### src/rtl/vital_alarm_monitor_if.sv
// ============================================================================
// Module      : vital_alarm_monitor_if
// Description : Sample/acknowledge inputs and alarm status outputs of the
//               vital-sign alarm monitor, bundled for port connection.
// Revision    : 1.0 - initial release
// ============================================================================
`default_nettype none

interface vital_alarm_monitor_if;
    // Comparator sample and operator acknowledge
    logic       sample_valid;
    logic       lo_Lt;
    logic       lo_Et;
    logic       lo_Gt;
    logic       hi_Lt;
    logic       hi_Et;
    logic       hi_Gt;
    logic       ack;

    // Alarm status
    logic       alarm;
    logic       alarm_low;
    logic       alarm_high;
    logic [1:0] state;
    logic       fault;
    logic [7:0] event_cnt;

    // Sample source / status consumer
    modport master (
        output sample_valid, lo_Lt, lo_Et, lo_Gt, hi_Lt, hi_Et, hi_Gt, ack,
        input  alarm, alarm_low, alarm_high, state, fault, event_cnt
    );

    // The monitor itself
    modport slave (
        input  sample_valid, lo_Lt, lo_Et, lo_Gt, hi_Lt, hi_Et, hi_Gt, ack,
        output alarm, alarm_low, alarm_high, state, fault, event_cnt
    );
endinterface

`default_nettype wire

### src/rtl/vital_alarm_monitor.sv
// ============================================================================
// Module      : vital_alarm_monitor
// Description : Persistence-filtered out-of-range alarm with acknowledge,
//               sticky comparator-fault flag and saturating event counter.
// Revision    : 1.0 - initial release
// ============================================================================
`default_nettype none

module vital_alarm_monitor #(
    parameter int PERSIST = 3
) (
    input  wire                  clk,
    input  wire                  rst,
    vital_alarm_monitor_if.slave bus
);

    localparam logic [1:0] c_st_normal = 2'b00;
    localparam logic [1:0] c_st_pend   = 2'b01;
    localparam logic [1:0] c_st_alarm  = 2'b10;
    localparam logic [1:0] c_st_hold   = 2'b11;

    localparam logic [3:0] c_persist   = PERSIST[3:0];
    localparam logic       c_dir_low   = 1'b0;
    localparam logic       c_dir_high  = 1'b1;

    logic [1:0] r_state;
    logic [3:0] r_pcnt;
    logic       r_dir;
    logic       r_alarm;
    logic       r_alarm_low;
    logic       r_alarm_high;
    logic       r_fault;
    logic [7:0] r_event_cnt;

    logic       w_lo_onehot;
    logic       w_hi_onehot;
    logic       w_is_low;
    logic       w_is_high;
    logic       w_fault;
    logic       w_oor;
    logic       w_in;
    logic       w_sdir;
    logic [3:0] w_pcnt_inc;

    logic [1:0] w_next_state;
    logic [3:0] w_next_pcnt;
    logic       w_next_dir;
    logic       w_event;

    // Sample classification; a malformed comparator result is ignored by the FSM
    always_comb begin
        w_lo_onehot = ({bus.lo_Lt, bus.lo_Et, bus.lo_Gt} == 3'b100) ||
                      ({bus.lo_Lt, bus.lo_Et, bus.lo_Gt} == 3'b010) ||
                      ({bus.lo_Lt, bus.lo_Et, bus.lo_Gt} == 3'b001);
        w_hi_onehot = ({bus.hi_Lt, bus.hi_Et, bus.hi_Gt} == 3'b100) ||
                      ({bus.hi_Lt, bus.hi_Et, bus.hi_Gt} == 3'b010) ||
                      ({bus.hi_Lt, bus.hi_Et, bus.hi_Gt} == 3'b001);
        w_is_low    = bus.lo_Lt;
        w_is_high   = bus.hi_Gt;
        w_fault     = bus.sample_valid &
                      (~w_lo_onehot | ~w_hi_onehot | (w_is_low & w_is_high));
        w_oor       = bus.sample_valid & ~w_fault & (w_is_low | w_is_high);
        w_in        = bus.sample_valid & ~w_fault & ~w_is_low & ~w_is_high;
        w_sdir      = w_is_high ? c_dir_high : c_dir_low;
        w_pcnt_inc  = r_pcnt + 4'd1;
    end

    // Next-state, persistence and direction decision
    always_comb begin
        w_next_state = r_state;
        w_next_pcnt  = r_pcnt;
        w_next_dir   = r_dir;
        w_event      = 1'b0;
        case (r_state)
            c_st_normal: begin
                if (w_oor) begin
                    w_next_dir  = w_sdir;
                    w_next_pcnt = 4'd1;
                    if (c_persist == 4'd1) begin
                        w_next_state = c_st_alarm;
                        w_event      = 1'b1;
                    end else begin
                        w_next_state = c_st_pend;
                    end
                end
            end
            c_st_pend: begin
                if (w_oor) begin
                    if (w_sdir == r_dir) begin
                        w_next_pcnt = w_pcnt_inc;
                        if (w_pcnt_inc == c_persist) begin
                            w_next_state = c_st_alarm;
                            w_event      = 1'b1;
                        end
                    end else begin
                        w_next_pcnt = 4'd1;
                        w_next_dir  = w_sdir;
                    end
                end else if (w_in) begin
                    w_next_state = c_st_normal;
                    w_next_pcnt  = 4'd0;
                end
            end
            c_st_alarm: begin
                if (w_oor) begin
                    w_next_dir = w_sdir;
                end else if (w_in) begin
                    w_next_state = c_st_hold;
                end
            end
            default: begin
                // HOLD: a fresh excursion takes priority over the acknowledge
                if (w_oor) begin
                    w_next_state = c_st_alarm;
                    w_next_dir   = w_sdir;
                end else if (bus.ack) begin
                    w_next_state = c_st_normal;
                    w_next_pcnt  = 4'd0;
                end
            end
        endcase
    end

    // State, status outputs, fault flag and event counter registers
    always_ff @(posedge clk) begin
        if (rst) begin
            r_state      <= c_st_normal;
            r_pcnt       <= 4'd0;
            r_dir        <= c_dir_low;
            r_alarm      <= 1'b0;
            r_alarm_low  <= 1'b0;
            r_alarm_high <= 1'b0;
            r_fault      <= 1'b0;
            r_event_cnt  <= 8'd0;
        end else begin
            r_state      <= w_next_state;
            r_pcnt       <= w_next_pcnt;
            r_dir        <= w_next_dir;
            r_alarm      <= w_next_state[1];
            r_alarm_low  <= w_next_state[1] & (w_next_dir == c_dir_low);
            r_alarm_high <= w_next_state[1] & (w_next_dir == c_dir_high);
            if (w_fault) begin
                r_fault <= 1'b1;
            end else if (bus.ack) begin
                r_fault <= 1'b0;
            end
            if (w_event && (r_event_cnt != 8'hFF)) begin
                r_event_cnt <= r_event_cnt + 8'd1;
            end
        end
    end

    assign bus.state      = r_state;
    assign bus.alarm      = r_alarm;
    assign bus.alarm_low  = r_alarm_low;
    assign bus.alarm_high = r_alarm_high;
    assign bus.fault      = r_fault;
    assign bus.event_cnt  = r_event_cnt;

endmodule

`default_nettype wire

### src/flat_wrapper.sv
// flat-port wrapper written by rule: the top's interface ports become plain ports
module vital_alarm_monitor_flat 
#(
    parameter int PERSIST = 3
)
  (clk, rst, bus_sample_valid, bus_lo_Lt, bus_lo_Et, bus_lo_Gt, bus_hi_Lt, bus_hi_Et, bus_hi_Gt, bus_ack, bus_alarm, bus_alarm_low, bus_alarm_high, bus_state, bus_fault, bus_event_cnt);
  vital_alarm_monitor_if bus_i ();
  input  wire clk;
  input  wire rst;
  input wire logic [$bits(bus_i.sample_valid)-1:0] bus_sample_valid;
  input wire logic [$bits(bus_i.lo_Lt)-1:0] bus_lo_Lt;
  input wire logic [$bits(bus_i.lo_Et)-1:0] bus_lo_Et;
  input wire logic [$bits(bus_i.lo_Gt)-1:0] bus_lo_Gt;
  input wire logic [$bits(bus_i.hi_Lt)-1:0] bus_hi_Lt;
  input wire logic [$bits(bus_i.hi_Et)-1:0] bus_hi_Et;
  input wire logic [$bits(bus_i.hi_Gt)-1:0] bus_hi_Gt;
  input wire logic [$bits(bus_i.ack)-1:0] bus_ack;
  output wire logic [$bits(bus_i.alarm)-1:0] bus_alarm;
  output wire logic [$bits(bus_i.alarm_low)-1:0] bus_alarm_low;
  output wire logic [$bits(bus_i.alarm_high)-1:0] bus_alarm_high;
  output wire logic [$bits(bus_i.state)-1:0] bus_state;
  output wire logic [$bits(bus_i.fault)-1:0] bus_fault;
  output wire logic [$bits(bus_i.event_cnt)-1:0] bus_event_cnt;
  assign bus_i.sample_valid = bus_sample_valid;
  assign bus_i.lo_Lt = bus_lo_Lt;
  assign bus_i.lo_Et = bus_lo_Et;
  assign bus_i.lo_Gt = bus_lo_Gt;
  assign bus_i.hi_Lt = bus_hi_Lt;
  assign bus_i.hi_Et = bus_hi_Et;
  assign bus_i.hi_Gt = bus_hi_Gt;
  assign bus_i.ack = bus_ack;
  assign bus_alarm = bus_i.alarm;
  assign bus_alarm_low = bus_i.alarm_low;
  assign bus_alarm_high = bus_i.alarm_high;
  assign bus_state = bus_i.state;
  assign bus_fault = bus_i.fault;
  assign bus_event_cnt = bus_i.event_cnt;
  vital_alarm_monitor #(.PERSIST(PERSIST)) u_core (.clk(clk), .rst(rst), .bus(bus_i));
endmodule
### config.mk
export PLATFORM = ihp-sg13g2
export DESIGN_NAME = vital_alarm_monitor_flat
export DESIGN_NICKNAME = d
export VERILOG_FILES = /design/src/rtl/vital_alarm_monitor_if.sv /design/src/rtl/vital_alarm_monitor.sv /design/src/flat_wrapper.sv
export SDC_FILE = /design/constraint.sdc
export NUM_CORES = 1
export LEC_CHECK = 0
export BUFFER_PORTS_ARGS = -buffer_cell sg13g2_buf_1
export CAP_MARGIN = 20
export CORE_MARGIN = 18
export CORE_UTILIZATION = 35
export DETAILED_ROUTE_END_ITERATION = 6
export PLACE_DENSITY = 0.53
export SETUP_SLACK_MARGIN = 0.15
export SYNTH_ARGS = -nofsm -noshare
export SYNTH_HDL_FRONTEND = slang
export SYNTH_SLANG_ARGS = --single-unit
### constraint.sdc
create_clock -name clk -period 2.6 [get_ports clk]
set_input_delay 0.52 -clock clk [delete_from_list [all_inputs] [get_ports clk]]
set_output_delay 0.52 -clock clk [all_outputs]
set_load 0.02 [all_outputs]
==> results of run 1 <==
## worst max-delay path: cells and delay by family
kind            cells  cell delay (ns)
compound gates      2             0.35
simple gates        2             0.54
mux                 1             0.17
buf+inv             2             0.19
## through the flow
step	utilization (%)	setup slack [ns]	cell area (µm²)	hold slack, ns	instances
2_1_floorplan	-	1.05	2240	0.295	162
3_3_place_gp	41.0	0.730	2390	0.313	185
3_5_place_dp	41.0	0.675	2390	0.319	185
4_1_cts	42.4	0.861	2480	0.333	192
5_1_grt	42.4	0.745	2480	0.361	192
6_report	42.4	0.884	2480	0.327	192
## per-layer routing
layer	vias up	part of all wire (%)
Metal4	0	4.4
Metal3	36	43
Metal1	601	-
Metal5	-	0
Metal2	459	53
## path summary, 6_finish.rpt
| path | from | endpoint | slack, ns | depth (start not counted) |
|---|---|---|---|---|
| hold / removal | u_core.bus.fault | u_core.bus.fault | 0.33 | 2 |
| hold reg to reg | u_core.bus.fault | u_core.bus.fault | 0.33 | 2 |
| setup reg to reg | u_core.r_pcnt[0] | u_core.bus.event_cnt[2] | 1.30 | 6 |
| setup / recovery | bus_hi_Gt | u_core.bus.event_cnt[5] | 0.88 | 7 |
## sequential cells by signal, summed over array words and instances, names as in the netlist
name                   cells
u_core.r_dir               1
u_core.bus.alarm_low       1
u_core.r_pcnt              4
u_core.bus.fault           1
u_core.bus.event_cnt       8
u_core.bus.state           2
u_core.bus.alarm_high      1
## placed cells by master, fill, tap and decap left out
cell type  instances
a21o_1             2
nand2_1            8
nor2b_1            5
and4_1             2
nor3_1             3
a21oi_2            1
dfrbpq_1          18
nor4_2             1
nor2_1            15
buf_1             29
nand3b_1           2
and3_1             4
mux2_1             3
nand3_1            5
or2_1              2
and2_1             6
o21ai_1           16
xnor2_1            1
tiehi             18
inv_1             14
xor2_1             3
or4_1              2
buf_4              5
a221oi_1           4
nand2b_1           3
a21oi_1            7
nand4_1            9
or3_1              2
a22oi_1            2
## layout make-up
cell class                 count  area, µm²
clock buffer                   5       72.6
clock inverter                 2       10.9
fill                         391       3370
inverter                      12       65.3
multi-input combinational    108       1100
sequential                    18        882
tie                           18        131
timing repair buffer          29        210
## where the power goes
group	switching [mW]	total [mW]	internal, mW
registers	0.00174	0.381	0.379
logic	0.0272	0.0417	0.0145
clock network	0.0652	0.138	0.0729
total	0.0942	0.561	0.466
## cell families (layout without fill, tap and decap cells)
logic type / after synthesis / after routing
AND/OR/NAND/NOR: 69 / 69
AO/OA/AOI/OAI: 32 / 32
other: 1 / 18
buffers and inverters: 18 / 48
flip-flops: 18 / 18
multiplexers: 3 / 3
XOR/XNOR: 4 / 4
==> qor.txt, run 1 <==
Status: completed
Compound-gate portion of the synthesized area: 15.5%
Metal3 Usage GRT: 7.14%
Gpl congestion: 0.468
NumNets Final: 202
Worst Tran Pin Value: 0.401 ns
Leakage: 212 nW
Fin. max-slew vios: 0
Fin Setup TNS: 0 ns
Skew final: 0.00450 ns
Startpoint types: input pin
Crit end category: flip-flop
Residual DRC count: 0
H-tree depth: 2
Top_reg_cell synth: dfrbpq_1
Area contributors post-synth: dfrbpq_1 42%, o21ai_1 6.8%, nor2_1 5.1%
Max cap viols: 0
Post-CTS Setup Inserts: 0
Critical Path RT: 2.67 ns
Multiplexer area fraction after synthesis: 2.57%
Global-route Metal2 utilization: 12.1%
Area growth syn-to-layout: 16.9%
PD cells: 226 mW/mm²
Final worst path period share: 66.0%
Metal3 routed wirelength: 1710 µm
N_diodes: 0
First-pass GRT wire length: 6620 µm
Slew HR: 84.0%
Worst-path clk slew: 0.04 ns
Worst-Skew Late Latency: 0.19 ns
Global route overflow: 0
Routing usage on Metal4: 0.226%
Starting DRC count in detailed routing: 118
Yosys top cell by area: dfrbpq_1
Crit path time final: 1.72 ns
Die ar.: 0.0130 mm²
Post-cts resize count: 0
Share of cells above drive strength 1: 3.65%
Cts bufs inserted: 5
Slowest stage delay, CP: 0.37 ns
CP max FO: 8
IO Port Bufs: 23
Global-route layer with the greatest usage: Metal2
Die Wd: 114 µm
Mapped Area: 0.00212 mm²
CP Data Arrival Time: 1.79 ns
Final antenna-violating net count: 0
Core area: 0.00584 mm²
Sink Count: 18
Initial Util: 36.3%
Initial antenna violation count: 0
Largest family of logic cells by synthesized area: simple AND/OR/NAND/NOR gates
Synth Register Bits: 18
Max-fanout violation count: 0
WL final: 3970 µm
Vias per Instance: 5.71
Syn Area/Cell: 14.6 µm²
Synth cell count leaders: 18 x dfrbpq_1, 16 x o21ai_1, 15 x nor2_1, 12 x inv_1, 9 x nand4_1
Yosys top cell area share: 41.6%
Cell variety after synth: 29
Largest net degree at the start of global routing: 9
DR WL/cell: 20.7 µm
Number of global-route vias before repair: 1099
# Taps: 0
Final Total Pwr: 561 µW
Peak supply drop: 2420 µV
FMAX: 0.583 GHz
FP Rows: 20
Simple-gate area share of the yosys netlist: 31.3%
Critical setup path kind: in2reg
DRT Pass-1 Iters: 4
Hold_buf cts: 0
Xor/xnor share of the synthesized area: 2.74%
Synth Instances: 145
RSZ-0062 raised after global routing: false
Metal2 WL: 2090 µm
Hold violation count in the final report: 0
Clock Tree Buf Depth: 2
WL Metal4: 175 µm
DP Wirelength: 3190 µm
Sequential fraction of the synthesis area: 41.6%
Final setup fails: 0
Top-count cell post-synth: dfrbpq_1
Clock root cell: buf_4
CP Cell Sequence: buf_1, buf_1, a21oi_1, nand4_1, a21oi_2, nand4_1, mux2_1
Tot GR Track Use: 4.71%
Die boundary height: 114 µm
CTS tree: built
Number of top-level pins: 24
DR vias: 1096
YS warnings: 1
Worst min path class: reg2reg
Slowest stage cell, crit path: nand4_1
Power figures use the tool's default switching activity.
==> run 2: changes to the inputs <==
Settings changed: ABC_AREA set to 1, PLACE_DENSITY 0.53 to 0.54.
Clock period 2.6 ns to 1.75 ns, I/O delays scaled along.
==> qor.txt, run 2 <==
Clock Tree Buf Depth: 2 (unchanged)
DR WL/cell: 17.5 µm (-15%)
Mapped Area: 0.00194 mm² (-8.5%)
Synth cell count leaders: 35 x nand2_1, 18 x dfrbpq_1, 16 x nor2_1, 15 x a21oi_1, 11 x inv_1
CP max FO: 7 (-1)
Synth Register Bits: 18 (unchanged)
Largest net degree at the start of global routing: 8 (-1)
Crit path time final: 1.41 ns
Peak supply drop: 4710 µV (+95%)
PD cells: 355 mW/mm² (+57%)
Starting DRC count in detailed routing: 72 (-39%)
Synth Instances: 141 (-2.8%)
Worst setup margin: 0.344 ns (-0.541 ns)
YS warnings: 1 (unchanged)
FP Rows: 19 (-5.0%)
Post-cts resize count: 0 (unchanged)
Max cap viols: 0 (unchanged)
Hold_buf cts: 0 (unchanged)
# Taps: 0 (unchanged)
Slew HR: 89.1% (+5.1 points)
Initial Util: 36.5% (+0.26 points)
Core area: 0.00531 mm² (-9.1%)
N_diodes: 0 (unchanged)
Tot GR Track Use: 4.16% (-0.54 points)
Fin. max-slew vios: 0 (unchanged)
Sequential fraction of the synthesis area: 45.5% (+3.9 points)
Die ar.: 0.0122 mm² (-5.8%)
Hold violation count in the final report: 0 (unchanged)
Vias per Instance: 4.94 (-14%)
H-tree depth: 2 (unchanged)
First-pass GRT wire length: 5480 µm (-17%)
Cts bufs inserted: 5 (unchanged)
Layout Utilization: 43.1% (+0.74 points)
Critical setup path kind: in2reg
Area contributors post-synth: dfrbpq_1 45%, nand2_1 13%, a21oi_1 7.0%
Residual DRC count: 0 (unchanged)
RSZ-0062 raised after global routing: false
Final setup fails: 0 (unchanged)
Final instance area: 0.00229 mm² (-7.5%)
Top-count cell post-synth: nand2_1
Leakage: 195 nW (-8.0%)
Max reg flops: 8 (unchanged)
Yosys top cell area share: 45.5% (+3.9 points)
IO Port Bufs: 23 (unchanged)
WL final: 3280 µm (-18%)
Reg2reg path depth: 11 (+5)
Hold depth: 2 (unchanged)
Worst-path clk slew: 0.04 ns (about the same)
Crit end category: flip-flop
CP Data Arrival Time: 1.49 ns (-0.30 ns)
Syn Area/Cell: 13.8 µm² (-5.9%)
Sink Count: 18 (unchanged)
Post-CTS Setup Inserts: 0 (unchanged)
Most frequent cells in the layout: 35 x nand2_1, 25 x buf_1, 18 x dfrbpq_1, 18 x tiehi, 16 x nor2_1
Worst min path class: reg2reg
Share of cells above drive strength 1: 7.49% (+3.8 points)
Initial antenna violation count: 0 (unchanged)
Commonest non-fill, non-tap cell in the layout: nand2_1
DP Area: 0.00221 mm² (-7.8%)
Gpl congestion: 0.458 (-2.0%)
Worst Tran Pin Value: 0.273 ns (-0.128 ns)
Skew final: 0.00328 ns (-0.00122 ns)
Number of global-route vias before repair: 918 (-16%)
Die Wd: 110 µm (-3.0%)
Cell variety after synth: 23 (-21%)
DRT Pass-1 Iters: 4 (unchanged)
Worst-Skew Late Latency: 0.19 ns (about the same)
DP Wirelength: 2610 µm (-18%)
FMAX: 0.711 GHz
Critical Path RT: 1.83 ns (-0.84 ns)
DP Cell Count: 180 (-2.7%)
Final worst path period share: 80.4%
Finished Layout Cells: 187 (-2.6%)
Global route overflow: 0 (unchanged)
Pre-CTS setup slack: 0.149 ns (-0.525 ns)
Die boundary height: 110 µm (-3.0%)
DR vias: 923 (-16%)
Status: completed
Clock root cell: buf_4
Fin Setup TNS: 0 ns (unchanged)
Number of top-level pins: 24 (unchanged)
CTS tree: built
Area growth syn-to-layout: 18.1%
Final antenna-violating net count: 0 (unchanged)
Max-fanout violation count: 0 (unchanged)
Yosys top cell by area: dfrbpq_1
NumNets Final: 197 (-2.5%)
Startpoint types: input pin
Top_reg_cell synth: dfrbpq_1
-- run 2: cell types whose count changed after synthesis, moves of 3 or more --
cell      change
buf_1         -3
and2_1        -6
a21oi_1       +8
o21ai_1      -13
nand4_1       -9
a221oi_1      -4
nor2b_2       +3
nor2b_1       +4
mux2_1        -3
nand2_1      +27
and3_1        -4
-- run 2: path summary, 6_finish.rpt --
| path | startpoint | endpoint | slack (ns) |
|---|---|---|---|
| worst max-delay path | bus_hi_Gt | u_core.bus.event_cnt[3] | 0.34 |
| worst min-delay path | u_core.bus.event_cnt[2] | u_core.bus.event_cnt[2] | 0.30 |
| worst max register to register | u_core.bus.event_cnt[1] | u_core.bus.event_cnt[0] | 0.44 |
| worst min register to register | u_core.bus.event_cnt[2] | u_core.bus.event_cnt[2] | 0.30 |
-- run 2: through the flow --
step           power (mW)  hold slack, ns
2_1_floorplan       0.598           0.299
3_3_place_gp        0.611           0.285
3_5_place_dp        0.611           0.288
4_1_cts             0.822           0.299
6_report            0.813           0.299
5_1_grt             0.849           0.320
-- run 2: power by group --
part / total [mW] / internal [mW] / switching, mW
sequential: 0.562 / 0.560 / 0.00186
clock: 0.208 / 0.108 / 0.0991
combinational: 0.0436 / 0.0159 / 0.0278
total: 0.813 / 0.684 / 0.129
-- run 2: worst max-delay path: stages --
cell      delay [ns]
buf_1           0.13
nor2_1          0.07
nand2b_1        0.05
nand3_1         0.12
nor2_2          0.08
nand3_1         0.11
nor2_2          0.09
nand2_2         0.08
nor2b_2         0.11
buf_4           0.15
inv_4           0.03
o21ai_1         0.09
nor2_1          0.04
-- run 2: cell type report --
class | instances | area, µm²
repair buffers | 26 | 196
clock buffers | 5 | 72.6
fillers | 340 | 3020
multi-input cells | 106 | 927
tie cells | 18 | 131
clock inverters | 2 | 10.9
flip-flops and latches | 18 | 882
inverters | 12 | 70.8
-- run 2: kinds of logic after synthesis --
logic type                after synthesis  share of synthesized area [%]
buffers and inverters                  16                           6.36
AOI/OAI and AO/OA                      20                           9.63
and+or+nand+nor                        80                           33.7
other                                   1                          0.374
xor gates and xnor gates                6                           4.49
DFF                                    18                           45.5
-- run 2: metal layers --
layer | up-vias | GRT usage (%) | routed length (µm)
Metal1 | 532 | - | -
Metal2 | 374 | 10.8 | 1750
Metal3 | 17 | 6.25 | 1450
Metal4 | 0 | 0.278 | 79
Metal5 | - | 0 | 0
==> run 3: changes to the inputs <==
Clock period 1.75 ns to 1.4 ns, I/O delays scaled along.
==> qor.txt, run 3 (synthesized netlist as in run 2, its figures left out) <==
Status: completed
Crit end category: flip-flop
# Taps: 0 (unchanged)
WL final: 3440 µm (+4.9%)
Die Wd: 110 µm (unchanged)
Most frequent cells in the layout: 45 x buf_1, 28 x nand2_1, 18 x tiehi
Final worst path period share: 90.7%
First-pass GRT wire length: 5850 µm (+6.8%)
Peak supply drop: 5610 µV (+19%)
Number of top-level pins: 24 (unchanged)
Startpoint types: input pin
Clock Tree Buf Depth: 2 (unchanged)
Largest net degree at the start of global routing: 9 (+1)
DP Wirelength: 2740 µm (+5.1%)
Final antenna-violating net count: 0 (unchanged)
IO Port Bufs: 23 (unchanged)
Worst setup margin: 0.130 ns (-0.214 ns)
R2R Setup Slk: 0.18 ns (-0.26 ns)
Worst min path class: reg2reg
Initial Util: 36.5% (unchanged)
FP Rows: 19 (unchanged)
Gpl congestion: 0.455 (-0.74%)
DP Area: 0.00231 mm² (+4.9%)
DRT Pass-1 Iters: 4 (unchanged)
Clock root cell: buf_4
Vias per Instance: 4.77 (-3.3%)
Number of global-route vias before repair: 1044 (+14%)
Critical setup path kind: in2reg
CP max FO: 8 (+1)
Hold violation count in the final report: 0 (unchanged)
DR vias: 1007 (+9.1%)
CP Cell Sequence: buf_16, buf_1, nor2_1, nand2_1, nor2b_1, nor2_2, nand3_1, nor2_2, nand2_2, nor2b_2, buf_8, inv_8, o21ai_1, nor2_1
Sink Count: 18 (unchanged)
Fin. max-slew vios: 0 (unchanged)
Layout Utilization: 48.8% (+5.7 points)
Worst-path clk slew: 0.04 ns (about the same)
Die ar.: 0.0122 mm² (unchanged)
H-tree depth: 2 (unchanged)
CP Data Arrival Time: 1.34 ns (-0.15 ns)
Skew final: 0.00347 ns (+0.000198 ns)
DR WL/cell: 16.3 µm (-7.1%)
PD cells: 400 mW/mm² (+13%)
RSZ-0062 raised after global routing: true
FMAX: 0.787 GHz
Final instance area: 0.00259 mm² (+13%)
Slew HR: 91.9% (+2.8 points)
Tot GR Track Use: 4.40% (+0.24 points)
Die boundary height: 110 µm (unchanged)
Commonest non-fill, non-tap cell in the layout: buf_1
Leakage: 178 nW (-8.5%)
Max reg flops: 8 (unchanged)
Residual DRC count: 0 (unchanged)
Starting DRC count in detailed routing: 43 (-40%)
Area growth syn-to-layout: 33.6%
Slowest stage delay, CP: 0.14 ns (about the same)
Slowest stage cell, crit path: nand3_1
N_diodes: 0 (unchanged)
Max cap viols: 0 (unchanged)
NumNets Final: 221 (+12%)
CTS tree: built
Cts bufs inserted: 5 (unchanged)
Final setup fails: 0 (unchanged)
Global route overflow: 0 (unchanged)
Pre-CTS setup slack: -0.0584 ns (-0.208 ns)
Critical Path RT: 1.47 ns (-0.36 ns)
Initial antenna violation count: 0 (unchanged)
Core area: 0.00531 mm² (unchanged)
Worst Tran Pin Value: 0.202 ns (-0.0703 ns)
Crit path time final: 1.27 ns
Max-fanout violation count: 0 (unchanged)
Worst-Skew Late Latency: 0.19 ns (about the same)
Share of cells above drive strength 1: 15.2% (+7.7 points)
[run 3: final cells by class]
cell class / instances / area [µm²]
fill: 336 / 2720
tie: 18 / 131
inverter: 12 / 78.0
multi-input combinational: 106 / 978
timing repair buffer: 50 / 437
clock inverter: 2 / 10.9
clock buffer: 5 / 72.6
sequential: 18 / 884
[run 3: stage by stage]
stage / TNS [ns] / hold WS [ns] / power, mW / std cells
floorplan: 0 / 0.299 / 0.747 / 158
global placement: -0.0489 / 0.290 / 0.770 / 193
detailed placement: -0.406 / 0.293 / 0.770 / 193
CTS: 0 / 0.304 / 1.03 / 209
global route: 0 / 0.305 / 1.08 / 211
finish: 0 / 0.303 / 1.04 / 211
[run 3: path summary, 6_finish.rpt]
kind	from	end	cells after the start
max	bus_hi_Gt	u_core.bus.event_cnt[3]	14
min	u_core.bus.event_cnt[4]	u_core.bus.event_cnt[4]	2
max reg2reg	u_core.bus.event_cnt[0]	u_core.bus.event_cnt[4]	11
min reg2reg	u_core.bus.event_cnt[4]	u_core.bus.event_cnt[4]	2
[run 3: power breakdown]
group	internal, mW	switching [mW]
registers	0.700	0.00244
clock network	0.135	0.118
logic	0.0386	0.0410
total	0.874	0.162
[run 3: critical path: cells and delay by family]
family | cells | cell delay, ns
compound gates | 1 | 0.09
simple gates | 9 | 0.71
buf+inv | 4 | 0.26
[run 3: repair_timing]
action,in CTS,in global routing
endpoints found under the setup margin,8,17
hold buffers,0,0
setup buffers,9,2
cloned,0,0
pin swaps,2,9
hold endpoints to repair,0,0
resized for setup,3,18
[run 3: routing by layer]
metal / up-vias / global-route usage [%] / routed length, µm
Metal1: 579 / - / -
Metal2: 414 / 11.3 / 1930
Metal3: 14 / 6.87 / 1460
Metal4: 0 / 0 / 45
Metal5: - / 0 / 0
